This design was run with modified .lib files in place of the original ASAP7 PDK's. Gate delays, capacitances and power were changed (see the excerpt below), so these are not the results of the original ASAP7. The PDK's .lef, .gds and wire RC files are unchanged.

[src/rtl/add16_sched_pkg.sv]
// Shared types for the round-robin 16-bit adder scheduler.
// Holds the scheduler state encoding and the datapath width.
package add16_sched_pkg;

    localparam int DATA_W = 16;

    typedef enum logic [1:0] {
        IDLE = 2'd0,
        EXEC = 2'd1,
        RESP = 2'd2
    } sched_state_t;

endpackage

[src/rtl/add16bit_fast.sv]
// 16-bit carry-lookahead adder built from four 4-bit groups.
// Group generate/propagate terms produce each group's carry-in without rippling through its bits.
module add16bit_fast (
    input  logic [15:0] a,
    input  logic [15:0] b,
    input  logic        cin,
    output logic [15:0] sum,
    output logic        cout
);

    logic [15:0] g;
    logic [15:0] p;
    logic        group_c;
    logic        bit_c;
    logic        gg;
    logic        gp;

    always_comb begin
        g       = a & b;
        p       = a ^ b;
        sum     = '0;
        group_c = cin;
        bit_c   = 1'b0;
        gg      = 1'b0;
        gp      = 1'b0;
        for (int k = 0; k < 4; k++) begin
            gg = g[4*k+3]
               | (p[4*k+3] & g[4*k+2])
               | (p[4*k+3] & p[4*k+2] & g[4*k+1])
               | (p[4*k+3] & p[4*k+2] & p[4*k+1] & g[4*k]);
            gp = &p[4*k +: 4];
            bit_c = group_c;
            for (int j = 0; j < 4; j++) begin
                sum[4*k+j] = p[4*k+j] ^ bit_c;
                bit_c      = g[4*k+j] | (p[4*k+j] & bit_c);
            end
            group_c = gg | (gp & group_c);
        end
        cout = group_c;
    end

endmodule

[src/rtl/rr_arbiter.sv]
// Combinational round-robin pick: the first set request at or above rr_ptr, wrapping.
// Rotating the request vector lets a fixed-priority scan do the round-robin search.
module rr_arbiter #(
    parameter int N_REQ = 4,
    parameter int ID_W  = $clog2(N_REQ)
) (
    input  logic [N_REQ-1:0] req,
    input  logic [ID_W-1:0]  rr_ptr,
    output logic [ID_W-1:0]  winner,
    output logic             valid
);

    logic [N_REQ-1:0] rotated;

    // rotated[i] is the request that sits i places after rr_ptr; scanning downward
    // makes the lowest offset the last and therefore winning assignment.
    always_comb begin
        rotated = N_REQ'({req, req} >> rr_ptr);
        valid   = |rotated;
        winner  = '0;
        for (int i = N_REQ - 1; i >= 0; i--) begin
            if (rotated[i]) begin
                winner = ID_W'((int'(rr_ptr) + i) % N_REQ);
            end
        end
    end

endmodule

[src/rtl/add16_rr_sched.sv]
// Shares one add16bit_fast between N_REQ requesters with round-robin arbitration.
// The winner's operands are latched, added in EXEC, and the sum is returned with its id in RESP.
module add16_rr_sched
    import add16_sched_pkg::*;
#(
    parameter int N_REQ = 4,
    parameter int ID_W  = 2
) (
    input  logic                    clk,
    input  logic                    rst,
    input  logic [N_REQ-1:0]        req,
    input  logic [DATA_W*N_REQ-1:0] A_in,
    input  logic [DATA_W*N_REQ-1:0] B_in,
    input  logic [N_REQ-1:0]        Cin_in,
    output logic [N_REQ-1:0]        gnt,
    output logic                    busy,
    output logic                    done,
    output logic [ID_W-1:0]         done_id,
    output logic [DATA_W-1:0]       Y,
    output logic                    Cout
);

    sched_state_t      state;
    sched_state_t      state_next;
    logic [ID_W-1:0]   rr_ptr;
    logic [ID_W-1:0]   winner;
    logic [ID_W-1:0]   owner;
    logic              arb_valid;
    logic              capture;
    logic [DATA_W-1:0] a_lat;
    logic [DATA_W-1:0] b_lat;
    logic              cin_lat;
    logic [DATA_W-1:0] sum;
    logic              carry;

    rr_arbiter #(
        .N_REQ (N_REQ),
        .ID_W  (ID_W)
    ) u_arb (
        .req    (req),
        .rr_ptr (rr_ptr),
        .winner (winner),
        .valid  (arb_valid)
    );

    add16bit_fast u_add (
        .a    (a_lat),
        .b    (b_lat),
        .cin  (cin_lat),
        .sum  (sum),
        .cout (carry)
    );

    // Requests are only looked at while the adder is free, i.e. never during EXEC.
    assign capture = arb_valid && (state == IDLE || state == RESP);

    always_ff @(posedge clk or posedge rst) begin
        if (rst) begin
            state <= IDLE;
        end else begin
            state <= state_next;
        end
    end

    always_comb begin
        state_next = state;
        case (state)
            IDLE, RESP: state_next = arb_valid ? EXEC : IDLE;
            EXEC:       state_next = RESP;
            default:    state_next = IDLE;
        endcase
    end

    always_comb begin
        busy = 1'b0;
        done = 1'b0;
        gnt  = '0;
        case (state)
            EXEC: begin
                busy = 1'b1;
                gnt  = N_REQ'(1) << owner;
            end
            RESP:    done = 1'b1;
            default: ;
        endcase
    end

    // Only the winner's slice is ever sampled, so junk on idle requesters never reaches the adder.
    always_ff @(posedge clk or posedge rst) begin
        if (rst) begin
            a_lat   <= '0;
            b_lat   <= '0;
            cin_lat <= 1'b0;
            owner   <= '0;
            rr_ptr  <= '0;
            Y       <= '0;
            Cout    <= 1'b0;
            done_id <= '0;
        end else begin
            if (capture) begin
                a_lat   <= A_in[DATA_W*winner +: DATA_W];
                b_lat   <= B_in[DATA_W*winner +: DATA_W];
                cin_lat <= Cin_in[winner];
                owner   <= winner;
                rr_ptr  <= (winner == ID_W'(N_REQ - 1)) ? '0 : winner + ID_W'(1);
            end
            if (state == EXEC) begin
                Y       <= sum;
                Cout    <= carry;
                done_id <= owner;
            end
        end
    end

endmodule
[config.mk]
export PLATFORM = asap7
export DESIGN_NAME = add16_rr_sched
export DESIGN_NICKNAME = d
export VERILOG_FILES = /design/src/rtl/add16_sched_pkg.sv /design/src/rtl/add16bit_fast.sv /design/src/rtl/rr_arbiter.sv /design/src/rtl/add16_rr_sched.sv
export SDC_FILE = /design/constraint.sdc
export NUM_CORES = 1
export LEC_CHECK = 0
export BUFFER_PORTS_ARGS = -buffer_cell BUFx2_ASAP7_75t_R
export CAP_MARGIN = 20
export CORE_MARGIN = 1.5
export CORE_UTILIZATION = 57
export CORNER = TC
export CTS_CLUSTER_DIAMETER = 25
export DETAILED_ROUTE_END_ITERATION = 12
export MAX_ROUTING_LAYER = M5
export PLACE_DENSITY_LB_ADDON = 0.08
export SKIP_CTS_REPAIR_TIMING = 1
export SYNTH_ARGS = -nofsm -noshare
export SYNTH_HDL_FRONTEND = slang
export SYNTH_HIERARCHICAL = 1
export SYNTH_MINIMUM_KEEP_SIZE = 0
export SYNTH_SLANG_ARGS = --single-unit
export TC_NLDM_LIB_FILES = /design/modified/asap7sc7p5t_AO_RVT_TT_nldm_211120.lib /design/modified/asap7sc7p5t_INVBUF_RVT_TT_nldm_220122.lib /design/modified/asap7sc7p5t_OA_RVT_TT_nldm_211120.lib /design/modified/asap7sc7p5t_SIMPLE_RVT_TT_nldm_211120.lib /design/modified/asap7sc7p5t_SEQ_RVT_TT_nldm_220123.lib
[constraint.sdc]
# times in ps, capacitances in fF
create_clock -name clk -period 1625 [get_ports clk]
set_input_delay 243.75 -clock clk [delete_from_list [all_inputs] [get_ports clk]]
set_output_delay 243.75 -clock clk [all_outputs]
set_load 5 [all_outputs]
[asap7_excerpts/config.mk]
# From asap7/config.mk (excerpt)
# A value set with ?= is a default, which the design's own settings replace.
export DONT_USE_CELLS          = *x1p*_ASAP7* *xp*_ASAP7*
export DONT_USE_CELLS          += SDF* ICG*
export IO_PLACER_H             ?= M4
export IO_PLACER_V             ?= M5
export PLACE_DENSITY ?= 0.60
export MIN_ROUTING_LAYER       ?= M2
export MIN_CLK_ROUTING_LAYER   ?= M4
export MAX_ROUTING_LAYER       ?= M7
[asap7_excerpts/tech.lef]
# From asap7/lef/asap7_tech_1x_201209.lef (excerpt)
LAYER M1
  TYPE ROUTING ;
  DIRECTION VERTICAL ;
  PITCH 0.036 ;
  WIDTH 0.018 ;
END M1
LAYER M2
  TYPE ROUTING ;
  DIRECTION HORIZONTAL ;
  WIDTH 0.018 ;
  PITCH 0.045 0.036 ;
END M2
LAYER M3
  TYPE ROUTING ;
  DIRECTION VERTICAL ;
  PITCH 0.036 ;
  WIDTH 0.018 ;
END M3
LAYER M4
  TYPE ROUTING ;
  DIRECTION HORIZONTAL ;
  PITCH 0.048 ;
  WIDTH 0.024 ;
END M4
LAYER M5
  TYPE ROUTING ;
  DIRECTION VERTICAL ;
  PITCH 0.048 ;
  WIDTH 0.024 ;
END M5
LAYER M6
  TYPE ROUTING ;
  DIRECTION HORIZONTAL ;
  PITCH 0.064 ;
  WIDTH 0.032 ;
END M6
LAYER M7
  TYPE ROUTING ;
  DIRECTION VERTICAL ;
  PITCH 0.064 ;
  WIDTH 0.032 ;
  TYPE ROUTING ;
  DIRECTION VERTICAL ;
END M7
# From asap7/lef/asap7sc7p5t_28_R_1x_220121a.lef (excerpt)
SITE asap7sc7p5t
  CLASS CORE ;
  SIZE 0.054 BY 0.270 ;
END asap7sc7p5t
[asap7_excerpts/setRC.tcl]
# From asap7/setRC.tcl (excerpt)
# kohm/um and fF/um, for estimates until the routed wires are extracted.
set_layer_rc -layer M2 -resistance 4.62311E-02 -capacitance 1.84542E-01
set_layer_rc -layer M3 -resistance 3.63251E-02 -capacitance 1.53955E-01
set_layer_rc -layer M4 -resistance 2.03083E-02 -capacitance 1.89434E-01
set_layer_rc -layer M5 -resistance 1.93005E-02 -capacitance 1.71593E-01
set_layer_rc -layer M6 -resistance 1.18619E-02 -capacitance 1.76146E-01
set_layer_rc -layer M7 -resistance 1.25311E-02 -capacitance 1.47030E-01
set_wire_rc -signal -resistance 3.23151E-02 -capacitance 1.73323E-01
set_wire_rc -clock -resistance 5.13971E-02 -capacitance 1.44549E-01
[asap7_excerpts/modified/cells.lib]
/* modified .lib: these are not the original PDK's values */
/* Excerpt of the modified library that the flow read. It holds, for a selection of cell families,
   the type with the most instances after synthesis. Some cells of the worst setup path after layout
   are included. Delay tables are given for some arcs of that path, cut to the rows and columns near
   its slews and loads. Where several tables fit an arc's edges, the slowest sets its delay; tables
   that set no delay on this path are left out. Further tables are examples, with their first few
   index points only. All files have the units and conditions of the first. Other cells, attributes
   and tables are omitted. */
/* /design/modified/asap7sc7p5t_AO_RVT_TT_nldm_211120.lib (modified) */
library (asap7sc7p5t_AO_RVT_TT_nldm_211120) {
  delay_model : table_lookup;
  capacitive_load_unit (1,ff);
  leakage_power_unit : "1pW";
  time_unit : "1ps";
  voltage_unit : "1V";
  nom_voltage : 0.7;
  lu_table_template (delay_template_7x7_x1) {
    variable_1 : input_net_transition;
    variable_2 : total_output_net_capacitance;
  }
  power_lut_template (power_template_7x7_x1) {
    variable_1 : input_transition_time;
    variable_2 : total_output_net_capacitance;
  }
  cell (AOI21x1_ASAP7_75t_R) {
    area : 0.11664;
    pin (Y) {
      direction : output;
      function : "(!A1 * !B) + (!A2 * !B)";
      max_capacitance : 23.04;
      timing () {
        related_pin : "B";
        timing_sense : negative_unate;
        timing_type : combinational;
        when : "(A1 * !A2)";
        cell_rise (delay_template_7x7_x1) {
          index_1 ("20, 40");
          index_2 ("5.76, 11.52, 23.04");
          values ( \
            "50.8382, 83.5298, 148.396", \
            "60.598, 93.0727, 157.988" \
          );
        }
      }
    }
    pin (A1) {
      direction : input;
      capacitance : 1.31277;
      rise_capacitance : 1.29662;
      fall_capacitance : 1.31277;
    }
    pin (A2) {
      direction : input;
      capacitance : 1.13668;
      rise_capacitance : 1.13668;
      fall_capacitance : 1.13571;
    }
    pin (B) {
      direction : input;
      capacitance : 1.33856;
      rise_capacitance : 1.33856;
      fall_capacitance : 1.33623;
    }
  }
  cell (AOI221x1_ASAP7_75t_R) {
    area : 0.20412;
    leakage_power () {
      value : 134.973;
    }
    pin (Y) {
      direction : output;
      function : "(!A1 * !B1 * !C) + (!A1 * !B2 * !C) + (!A2 * !B1 * !C) + (!A2 * !B2 * !C)";
      max_capacitance : 46.08;
      timing () {
        related_pin : "C";
        timing_sense : negative_unate;
        timing_type : combinational;
        when : "(A1 * !A2 * B1 * !B2)";
        cell_rise (delay_template_7x7_x1) {
          index_1 ("20, 40");
          index_2 ("0.72, 1.44");
          values ( \
            "24.6299, 30.813", \
            "31.2554, 38.9557" \
          );
        }
      }
      internal_power () {
        related_pin : "C";
        when : "(!A1 * !A2 * !B1 * !B2)";
        rise_power (power_template_7x7_x1) {
          index_1 ("5, 10");
          index_2 ("0.72, 1.44, 2.88");
          values ( \
            "0.152294, 0.154569, 0.155248", \
            "0.148997, 0.150127, 0.150927" \
          );
        }
      }
    }
    pin (A1) {
      direction : input;
      capacitance : 1.04109;
      rise_capacitance : 1.02137;
      fall_capacitance : 1.04109;
    }
    pin (A2) {
      direction : input;
      capacitance : 0.985845;
      rise_capacitance : 0.975609;
      fall_capacitance : 0.985845;
    }
    pin (B1) {
      direction : input;
      capacitance : 1.04071;
      rise_capacitance : 1.02603;
      fall_capacitance : 1.04071;
    }
    pin (B2) {
      direction : input;
      capacitance : 0.992504;
      rise_capacitance : 0.985182;
      fall_capacitance : 0.992504;
    }
    pin (C) {
      direction : input;
      capacitance : 1.02572;
      rise_capacitance : 1.02572;
      fall_capacitance : 1.02485;
    }
  }
}
/* /design/modified/asap7sc7p5t_INVBUF_RVT_TT_nldm_220122.lib (modified) */
library (asap7sc7p5t_INVBUF_RVT_TT_nldm_211120) {
  lu_table_template (delay_template_7x7_x1) {
    variable_1 : input_net_transition;
    variable_2 : total_output_net_capacitance;
  }
  power_lut_template (power_template_7x7_x1) {
    variable_1 : input_transition_time;
    variable_2 : total_output_net_capacitance;
  }
  cell (BUFx2_ASAP7_75t_R) {
    area : 0.0729;
    leakage_power () {
      value : 133.697;
    }
    pin (Y) {
      direction : output;
      function : "A";
      max_capacitance : 92.16;
      timing () {
        related_pin : "A";
        timing_sense : positive_unate;
        timing_type : combinational;
        cell_fall (delay_template_7x7_x1) {
          index_1 ("5, 10");
          index_2 ("1.44, 2.88");
          values ( \
            "17.7302, 20.657", \
            "19.3481, 22.2957" \
          );
        }
      }
    }
    pin (A) {
      direction : input;
      capacitance : 0.699905;
      rise_capacitance : 0.699905;
      fall_capacitance : 0.699841;
    }
  }
  cell (INVx1_ASAP7_75t_R) {
    area : 0.04374;
    leakage_power () {
      value : 43.9966;
    }
    pin (Y) {
      direction : output;
      function : "!A";
      max_capacitance : 46.08;
      timing () {
        related_pin : "A";
        timing_sense : negative_unate;
        timing_type : combinational;
        cell_rise (delay_template_7x7_x1) {
          index_1 ("5, 10, 20");
          index_2 ("0.72, 1.44, 2.88");
          values ( \
            "5.80201, 8.26665, 13.0834", \
            "7.30746, 9.75736, 14.5428", \
            "9.73829, 12.8256, 17.7783" \
          );
        }
      }
      internal_power () {
        related_pin : "A";
        rise_power (power_template_7x7_x1) {
          index_1 ("5, 10, 20");
          index_2 ("0.72, 1.44");
          values ( \
            "0.15197, 0.155946", \
            "0.145296, 0.149047", \
            "0.142956, 0.145327" \
          );
        }
      }
    }
    pin (A) {
      direction : input;
      capacitance : 0.8617;
      rise_capacitance : 0.8617;
      fall_capacitance : 0.861309;
    }
  }
}
/* /design/modified/asap7sc7p5t_OA_RVT_TT_nldm_211120.lib (modified) */
library (asap7sc7p5t_OA_RVT_TT_nldm_211120) {
  lu_table_template (delay_template_7x7_x1) {
    variable_1 : input_net_transition;
    variable_2 : total_output_net_capacitance;
  }
  cell (OA21x2_ASAP7_75t_R) {
    area : 0.10206;
    leakage_power () {
      value : 113.806;
    }
    pin (Y) {
      direction : output;
      function : "(A1 * B) + (A2 * B)";
      max_capacitance : 92.16;
    }
    pin (A1) {
      direction : input;
      capacitance : 0.54359;
      rise_capacitance : 0.536202;
      fall_capacitance : 0.54359;
    }
    pin (A2) {
      direction : input;
      capacitance : 0.573193;
      rise_capacitance : 0.572246;
      fall_capacitance : 0.573193;
    }
    pin (B) {
      direction : input;
      capacitance : 0.561201;
      rise_capacitance : 0.561201;
      fall_capacitance : 0.553809;
    }
  }
  cell (OAI21x1_ASAP7_75t_R) {
    area : 0.11664;
    pin (Y) {
      direction : output;
      function : "(!A1 * !A2) + (!B)";
      max_capacitance : 46.08;
      timing () {
        related_pin : "A2";
        timing_sense : negative_unate;
        timing_type : combinational;
        cell_fall (delay_template_7x7_x1) {
          index_1 ("20, 40");
          index_2 ("0.72, 1.44");
          values ( \
            "16.5675, 20.1122", \
            "20.9525, 25.2345" \
          );
        }
      }
    }
    pin (A1) {
      direction : input;
      capacitance : 1.09015;
      rise_capacitance : 1.09015;
      fall_capacitance : 1.07511;
    }
    pin (A2) {
      direction : input;
      capacitance : 0.933447;
      rise_capacitance : 0.933447;
      fall_capacitance : 0.933374;
    }
    pin (B) {
      direction : input;
      capacitance : 1.22568;
      rise_capacitance : 1.22358;
      fall_capacitance : 1.22568;
    }
  }
}
/* /design/modified/asap7sc7p5t_SIMPLE_RVT_TT_nldm_211120.lib (modified) */
library (asap7sc7p5t_SIMPLE_RVT_TT_nldm_211120) {
  lu_table_template (delay_template_7x7_x1) {
    variable_1 : input_net_transition;
    variable_2 : total_output_net_capacitance;
  }
  cell (AND2x2_ASAP7_75t_R) {
    area : 0.08748;
    leakage_power () {
      value : 112.34;
    }
    pin (Y) {
      direction : output;
      function : "(A * B)";
      max_capacitance : 92.16;
      timing () {
        related_pin : "A";
        timing_sense : positive_unate;
        timing_type : combinational;
        cell_rise (delay_template_7x7_x1) {
          index_1 ("5, 10, 20");
          index_2 ("1.44, 2.88");
          values ( \
            "22.7611, 26.9582", \
            "24.1799, 28.3643", \
            "26.8839, 31.0612" \
          );
        }
      }
    }
    pin (A) {
      direction : input;
      capacitance : 0.584824;
      rise_capacitance : 0.584824;
      fall_capacitance : 0.568825;
    }
    pin (B) {
      direction : input;
      capacitance : 0.63685;
      rise_capacitance : 0.63649;
      fall_capacitance : 0.63685;
    }
  }
  cell (FAx1_ASAP7_75t_R) {
    area : 0.20412;
    leakage_power () {
      value : 148.532;
    }
    pin (CON) {
      direction : output;
      function : "(!A * !B) + (!A * !CI) + (!B * !CI)";
      max_capacitance : 46.08;
      timing () {
        related_pin : "A";
        timing_sense : negative_unate;
        timing_type : combinational;
        cell_rise (delay_template_7x7_x1) {
          index_1 ("5, 10");
          index_2 ("0.72, 1.44, 2.88");
          values ( \
            "19.235, 24.8775, 36.1008", \
            "20.8372, 26.5336, 37.7432" \
          );
        }
      }
    }
    pin (SN) {
      direction : output;
      function : "(A * B * !CI) + (A * !B * CI) + (!A * B * CI) + (!A * !B * !CI)";
      max_capacitance : 46.08;
    }
    pin (A) {
      direction : input;
      capacitance : 2.66736;
      rise_capacitance : 2.662;
      fall_capacitance : 2.66736;
    }
    pin (B) {
      direction : input;
      capacitance : 2.9152;
      rise_capacitance : 2.91396;
      fall_capacitance : 2.9152;
    }
    pin (CI) {
      direction : input;
      capacitance : 2.18191;
      rise_capacitance : 2.17876;
      fall_capacitance : 2.18191;
    }
  }
  cell (NAND2x1_ASAP7_75t_R) {
    area : 0.08748;
    leakage_power () {
      value : 95.7973;
    }
    pin (Y) {
      direction : output;
      function : "(!A) + (!B)";
      max_capacitance : 46.08;
      timing () {
        related_pin : "A";
        timing_sense : negative_unate;
        timing_type : combinational;
        cell_fall (delay_template_7x7_x1) {
          index_1 ("160, 320");
          index_2 ("0.72, 1.44, 2.88");
          values ( \
            "26.3496, 34.6207, 47.4997", \
            "27.2153, 39.4546, 58.0058" \
          );
        }
      }
    }
    pin (A) {
      direction : input;
      capacitance : 1.03969;
      rise_capacitance : 1.03969;
      fall_capacitance : 1.00167;
    }
    pin (B) {
      direction : input;
      capacitance : 1.03985;
      rise_capacitance : 1.03829;
      fall_capacitance : 1.03985;
    }
  }
  cell (NOR2x1_ASAP7_75t_R) {
    area : 0.08748;
    leakage_power () {
      value : 46.7758;
    }
    pin (Y) {
      direction : output;
      function : "(!A * !B)";
      max_capacitance : 46.08;
      timing () {
        related_pin : "A";
        timing_sense : negative_unate;
        timing_type : combinational;
        cell_rise (delay_template_7x7_x1) {
          index_1 ("5, 10");
          index_2 ("0.72, 1.44, 2.88");
          values ( \
            "10.4457, 13.6034, 19.8241", \
            "12.138, 15.3206, 21.5736" \
          );
        }
      }
    }
    pin (A) {
      direction : input;
      capacitance : 1.37186;
      rise_capacitance : 1.32033;
      fall_capacitance : 1.37186;
    }
    pin (B) {
      direction : input;
      capacitance : 1.39354;
      rise_capacitance : 1.39354;
      fall_capacitance : 1.39015;
    }
  }
  cell (OR3x1_ASAP7_75t_R) {
    area : 0.08748;
    leakage_power () {
      value : 113.604;
    }
    pin (Y) {
      direction : output;
      function : "(A) + (B) + (C)";
      max_capacitance : 46.08;
      timing () {
        related_pin : "A";
        timing_sense : positive_unate;
        timing_type : combinational;
        cell_rise (delay_template_7x7_x1) {
          index_1 ("5, 10, 20");
          index_2 ("0.72, 1.44");
          values ( \
            "19.824, 24.3838", \
            "22.3208, 26.872", \
            "26.6045, 31.1668" \
          );
        }
      }
    }
    pin (A) {
      direction : input;
      capacitance : 0.763047;
      rise_capacitance : 0.763047;
      fall_capacitance : 0.760341;
    }
    pin (B) {
      direction : input;
      capacitance : 0.71345;
      rise_capacitance : 0.698848;
      fall_capacitance : 0.71345;
    }
    pin (C) {
      direction : input;
      capacitance : 0.713819;
      rise_capacitance : 0.697855;
      fall_capacitance : 0.713819;
    }
  }
  cell (TIEHIx1_ASAP7_75t_R) {
    area : 0.04374;
    leakage_power () {
      value : 1.06097;
    }
    pin (H) {
      direction : output;
      function : "1";
    }
  }
  cell (XNOR2x2_ASAP7_75t_R) {
    area : 0.16038;
    leakage_power () {
      value : 141.922;
    }
    pin (Y) {
      direction : output;
      function : "(A * B) + (!A * !B)";
      max_capacitance : 92.16;
      timing () {
        related_pin : "A";
        timing_sense : positive_unate;
        timing_type : combinational;
        when : "B";
        cell_rise (delay_template_7x7_x1) {
          index_1 ("5, 10");
          index_2 ("1.44, 2.88, 5.76");
          values ( \
            "21.2269, 24.8092, 30.9613", \
            "22.3461, 25.928, 32.0812" \
          );
        }
      }
    }
    pin (A) {
      direction : input;
      capacitance : 1.0991;
      rise_capacitance : 1.09428;
      fall_capacitance : 1.0991;
    }
    pin (B) {
      direction : input;
      capacitance : 1.06259;
      rise_capacitance : 1.06259;
      fall_capacitance : 0.94442;
    }
  }
}
/* /design/modified/asap7sc7p5t_SEQ_RVT_TT_nldm_220123.lib (modified) */
library (asap7sc7p5t_SEQ_RVT_TT_nldm_220123) {
  lu_table_template (delay_template_7x7) {
    variable_1 : input_net_transition;
    variable_2 : total_output_net_capacitance;
  }
  power_lut_template (passive_power_template_7x1) {
    variable_1 : input_transition_time;
  }
  cell (DFFASRHQNx1_ASAP7_75t_R) {
    area : 0.37908;
    leakage_power () {
      value : 346.266;
    }
    pin (QN) {
      direction : output;
      function : "IQN";
      max_capacitance : 46.08;
      timing () {
        related_pin : "CLK";
        timing_sense : non_unate;
        timing_type : rising_edge;
        cell_rise (delay_template_7x7) {
          index_1 ("5, 10");
          index_2 ("0.72, 1.44");
          values ( \
            "74.8776, 82.45", \
            "77.3956, 84.9656" \
          );
        }
      }
    }
    pin (CLK) {
      direction : input;
      capacitance : 0.536963;
      rise_capacitance : 0.536963;
      fall_capacitance : 0.534871;
      internal_power () {
        when : "(!D * !RESETN * !SETN * !QN)";
        rise_power (passive_power_template_7x1) {
          index_1 ("5, 10");
          values ( \
            "0.18958, 0.187517" \
          );
        }
      }
    }
    pin (D) {
      direction : input;
      capacitance : 0.651548;
      rise_capacitance : 0.651548;
      fall_capacitance : 0.648156;
    }
    pin (RESETN) {
      direction : input;
      capacitance : 0.858156;
      rise_capacitance : 0.858156;
      fall_capacitance : 0.855296;
    }
    pin (SETN) {
      direction : input;
      capacitance : 1.25216;
      rise_capacitance : 1.2496;
      fall_capacitance : 1.25216;
    }
    ff (IQN,IQNN) {
      clear : "!SETN";
      clocked_on : "CLK";
      next_state : "!D";
      preset : "!RESETN";
    }
  }
}
(results with the modified .lib)
The excerpt's cells in the synthesized netlist.
Cells by type: INVx1 (number 149, area of all instances 6.517 um2); NAND2x1 (number 66, area of all instances 5.774 um2); DFFASRHQNx1 (number 58, area of all instances 21.987 um2); OA21x2 (number 55, area of all instances 5.613 um2); AOI221x1 (number 33, area of all instances 6.736 um2); OR3x1 (number 20, area of all instances 1.750 um2); BUFx2 (number 16, area of all instances 1.166 um2); FAx1 (number 12, area of all instances 2.449 um2); XNOR2x2 (number 8, area of all instances 1.283 um2); AOI21x1 (number 4, area of all instances 0.467 um2); NOR2x1 (number 4, area of all instances 0.350 um2); AND2x2 (number 3, area of all instances 0.262 um2); OAI21x1 (number 2, area of all instances 0.233 um2); TIEHIx1 (number 1, area of all instances 0.044 um2); other types (21) (number 87, area of all instances 10.323 um2); all cells (number 518, area of all instances 64.954 um2).

Worst setup path after layout, arc by arc. Loads are pin plus wire capacitance. Wire resistance can move a delay away from a plain table lookup.

Path type: in2reg. Arrival at the input port: 243.8 ps.

Arcs: BUFx2 (timing arc A -> Y, edges fall -> fall, input wire delay 0.1 ps, input transition 0.3 ps, fanout 3, output load 2.24 fF, cell delay 17.8 ps, output arrival 261.6 ps); INVx1 (timing arc A -> Y, edges fall -> rise, input wire delay 0.1 ps, input transition 11.9 ps, fanout 2, output load 2.51 fF, cell delay 13.8 ps, output arrival 275.5 ps); OAI21x1 (timing arc A2 -> Y, edges rise -> fall, input wire delay 0.3 ps, input transition 21.6 ps, fanout 1, output load 0.66 fF, cell delay 16.6 ps, output arrival 292.3 ps); AO32x1 (timing arc B1 -> Y, edges fall -> fall, input wire delay 0.1 ps, input transition 22.8 ps, fanout 1, output load 1.36 fF, cell delay 53.2 ps, output arrival 345.6 ps); AOI21x1 (timing arc B -> Y, edges fall -> rise, input wire delay 0.1 ps, input transition 23.6 ps, fanout 14, output load 12.06 fF, cell delay 87.7 ps, output arrival 433.3 ps); BUFx3 (timing arc A -> Y, edges rise -> rise, input wire delay 1.4 ps, input transition 166.2 ps, fanout 76, output load 65.72 fF, cell delay 106.9 ps, output arrival 541.6 ps); NAND2x1 (timing arc A -> Y, edges rise -> fall, input wire delay 36.9 ps, input transition 237.1 ps, fanout 1, output load 0.46 fF, cell delay 23.0 ps, output arrival 601.5 ps); OA211x2 (timing arc C -> Y, edges fall -> fall, input wire delay 0.0 ps, input transition 40.0 ps, fanout 1, output load 1.10 fF, cell delay 72.7 ps, output arrival 674.3 ps); AOI221x1 (timing arc C -> Y, edges fall -> rise, input wire delay 0.1 ps, input transition 25.3 ps, fanout 1, output load 0.99 fF, cell delay 28.8 ps, output arrival 703.2 ps).

Arrival time: 703.3 ps. Data required time: 1648.7 ps. Slack: 945.3 ps.

(results with the modified .lib)
==> flow_metrics.tcl <==
set metrics [dict create \
    cts_buffers 9 \
    gp_congestion 0.5959 \
    dpl.cell_count 789 \
    yosys-top-cells-area "DFFASRHQNx1 34%, AOI221x1 10%, INVx1 10%, NAND2x1 8.9%, OA21x2 8.6%" \
    holdWs_ps 92.08 \
    clock_latency_ps 62 \
    clkTransAtPathRegs_ps 21 \
    wl_m3_um 659 \
    ys_ff_latch 58 \
    antennaDiodeCount 0 \
    final_layout_size_suffix_gt1_frac 0.4223 \
    rsz0062_at_grt "no" \
    cts_tree "built" \
    routedWlPerCell_um 1.795 \
    timing.final.crit_share 0.4183 \
    postRouteWirelength_um 1445 \
    multi_input_area_um2 33.64 \
    max_slew_margin 0.2587 \
    hold_path_class "register to register" \
    arrival_ps 703 \
    drt_iter0_drc 77 \
    finalSetupViolations 0 \
    power.total_uw 332.0 \
    dp_slack_ps 890.3 \
    synth_comb_area_leader "compound AO/OA/AOI/OAI gates" \
    slew_violations 0 \
    max-vdd-ir-drop_mv 2.170 \
    grt.total_usage 0.1228 \
    drc_errors 0 \
    synth-xor-area-share 0.03704 \
    grt_max_degree 77 \
    dp_hpwl_um 1155 \
    start_kind "input pin" \
    fillerInstances 647 \
    async_flop_share 1.000 \
    yosys.area_share.adder 0.04377 \
    ios 163 \
    synth_area_um2 64.95 \
    synthFlopType "DFFASRHQNx1" \
    start_util 0.5799 \
    avgSynthCellArea_um2 0.1254 \
    port_buffers 162 \
    path_class "input pin to register" \
    grt_pass1_wl_um 2272 \
    fin_skew_ps 4.171 \
    die_y_um 13.67 \
    wl_m2_um 490 \
    fmax_ghz 1.471 \
    seq_area_frac_synth 0.3385 \
    postLayoutCoreUtil 0.7234 \
    yosysTopAreaCellShare 0.3385 \
    coreArea_um2 112.0 \
    synth-compound-area-share 0.2891 \
    clockBufferDepth 2 \
    required_ps 1649 \
    crit_path_end_kind "register" \
    fin_cells 805 \
    cellPowerDensity_nw_per_um2 4097 \
    die_w_um 13.67 \
    cap_violations 0 \
    cp_max_fo 76 \
    status "completed" \
    grt_remaining_overflow 0 \
    drtAntennaViolNets 0 \
    max_slew.worst_pin.slew_ps 237.2 \
    clockRootBuffer "BUFx4" \
    synth.most_common_cell "INVx1" \
    viasPerCell 6.292 \
    cellLeakagePower_nw 49.41 \
    htree_levels 3 \
    cts.sinks 58 \
    synth_simple_gate_area_frac 0.1479 \
    finalHoldViolations 0 \
    setup_ws_ps 945.3 \
    synth_area_leader_cell "DFFASRHQNx1" \
    final-seq-area_um2 21.99 \
    nNetsFinal 872 \
    synth.distinct_cells 35 \
    rows 39 \
    m4WireLength_um 181 \
    layout_min_cycle_time_ps 679.7 \
    first_pass_iters 3 \
    syn_to_final_growth_pct 24.76 \
    vias 5065 \
    grt_pass1_vias 4992 \
    synth.top_cells.by_count "149 x INVx1, 66 x NAND2x1, 58 x DFFASRHQNx1" \
    syn_inst 518 \
    topRoutingLayerUsed "M5" \
    fin_tns_setup_ps 0 \
    die_area_um2 187.0 \
    dpl_cell_area_um2 79.27 \
    yosys_warnings 34 \
    stdcell_area_um2 81.04 \
]
==> layout make-up <==
cell class | instances | area share
clock inverter | 1 | 0.0008996
timing repair buffer | 167 | 0.1511
tap | 78 | 0.02807
inverter | 150 | 0.08132
sequential | 58 | 0.2713
multi-input combinational | 278 | 0.4151
tie | 58 | 0.03131
clock buffer | 15 | 0.02087
==> worst paths after layout <==
path / startpoint / to / slack, ps / cells after the start
hold reg to reg: rr_ptr[0]$_DFFE_PP0P_ / rr_ptr[0]$_DFFE_PP0P_ / 92 / 1
setup / recovery: req[2] / a_lat[2]$_DFFE_PP0P_ / 945 / 9
setup reg to reg: b_lat[8]$_DFFE_PP0P_ / Cout$_DFFE_PP0P_ / 1028 / 14
min in group asynchronous: rst / done_id[0]$_DFFE_PP0P_ / 201 / 3
max in group asynchronous: rst / b_lat[14]$_DFFE_PP0P_ / 1351 / 3
hold / removal: rr_ptr[0]$_DFFE_PP0P_ / rr_ptr[0]$_DFFE_PP0P_ / 92 / 1
==> logic make-up after synthesis <==
kind of cell | count (synthesis)
xor+xnor | 15
fa+ha+maj | 15
simple gates | 106
flops | 58
buf+inv | 181
compound gates | 142
other cells | 1
==> placed cells by master, fill, tap and decap left out, types with 2 or more instances in the layout <==
master / instances
OA21x2: 55
INVx2: 2
MAJx2: 3
AOI221x1: 33
OAI21x1: 2
NAND2x1: 66
AND2x2: 3
AO32x1: 3
BUFx2: 165
AOI21x1: 4
AO21x1: 4
OR3x1: 20
INVx1: 148
BUFx4: 9
OA211x2: 35
DFFASRHQNx1: 58
OR2x2: 4
AND3x1: 3
FAx1: 12
BUFx3: 5
XOR2x2: 7
NOR2x1: 4
TIEHIx1: 58
XNOR2x2: 8
BUFx8: 2
AO22x1: 2
==> per-layer routing <==
metal / GRT usage / vias to the layer above
M1: - / 1991
M2: 0.1907 / 2622
M3: 0.1848 / 351
M4: 0.04679 / 101
M5: 0.04234 / 0
M6: - / 0
M7: - / -
==> critical path: stages <==
cell and delay [ps]:
BUFx2 18, INVx1 14, OAI21x1 17, AO32x1 53, AOI21x1 88, BUFx3 107, NAND2x1 23, OA211x2 73
AOI221x1 29
==> power breakdown <==
group | switching, mW | internal (mW) | total (mW)
combinational | 0.129 | 0.0965 | 0.226
sequential | 0.0161 | 0.0535 | 0.0696
clock | 0.0174 | 0.0194 | 0.0368
total | 0.162 | 0.169 | 0.332
==> state kept, by name, summed over array words and instances, names as in the netlist <==
name and cells:
done_id 2, cin_lat 1, Y 16, state 2, owner 2, rr_ptr 2
Cout 1, b_lat 16, a_lat 16
(Power assumes the default switching activity.)
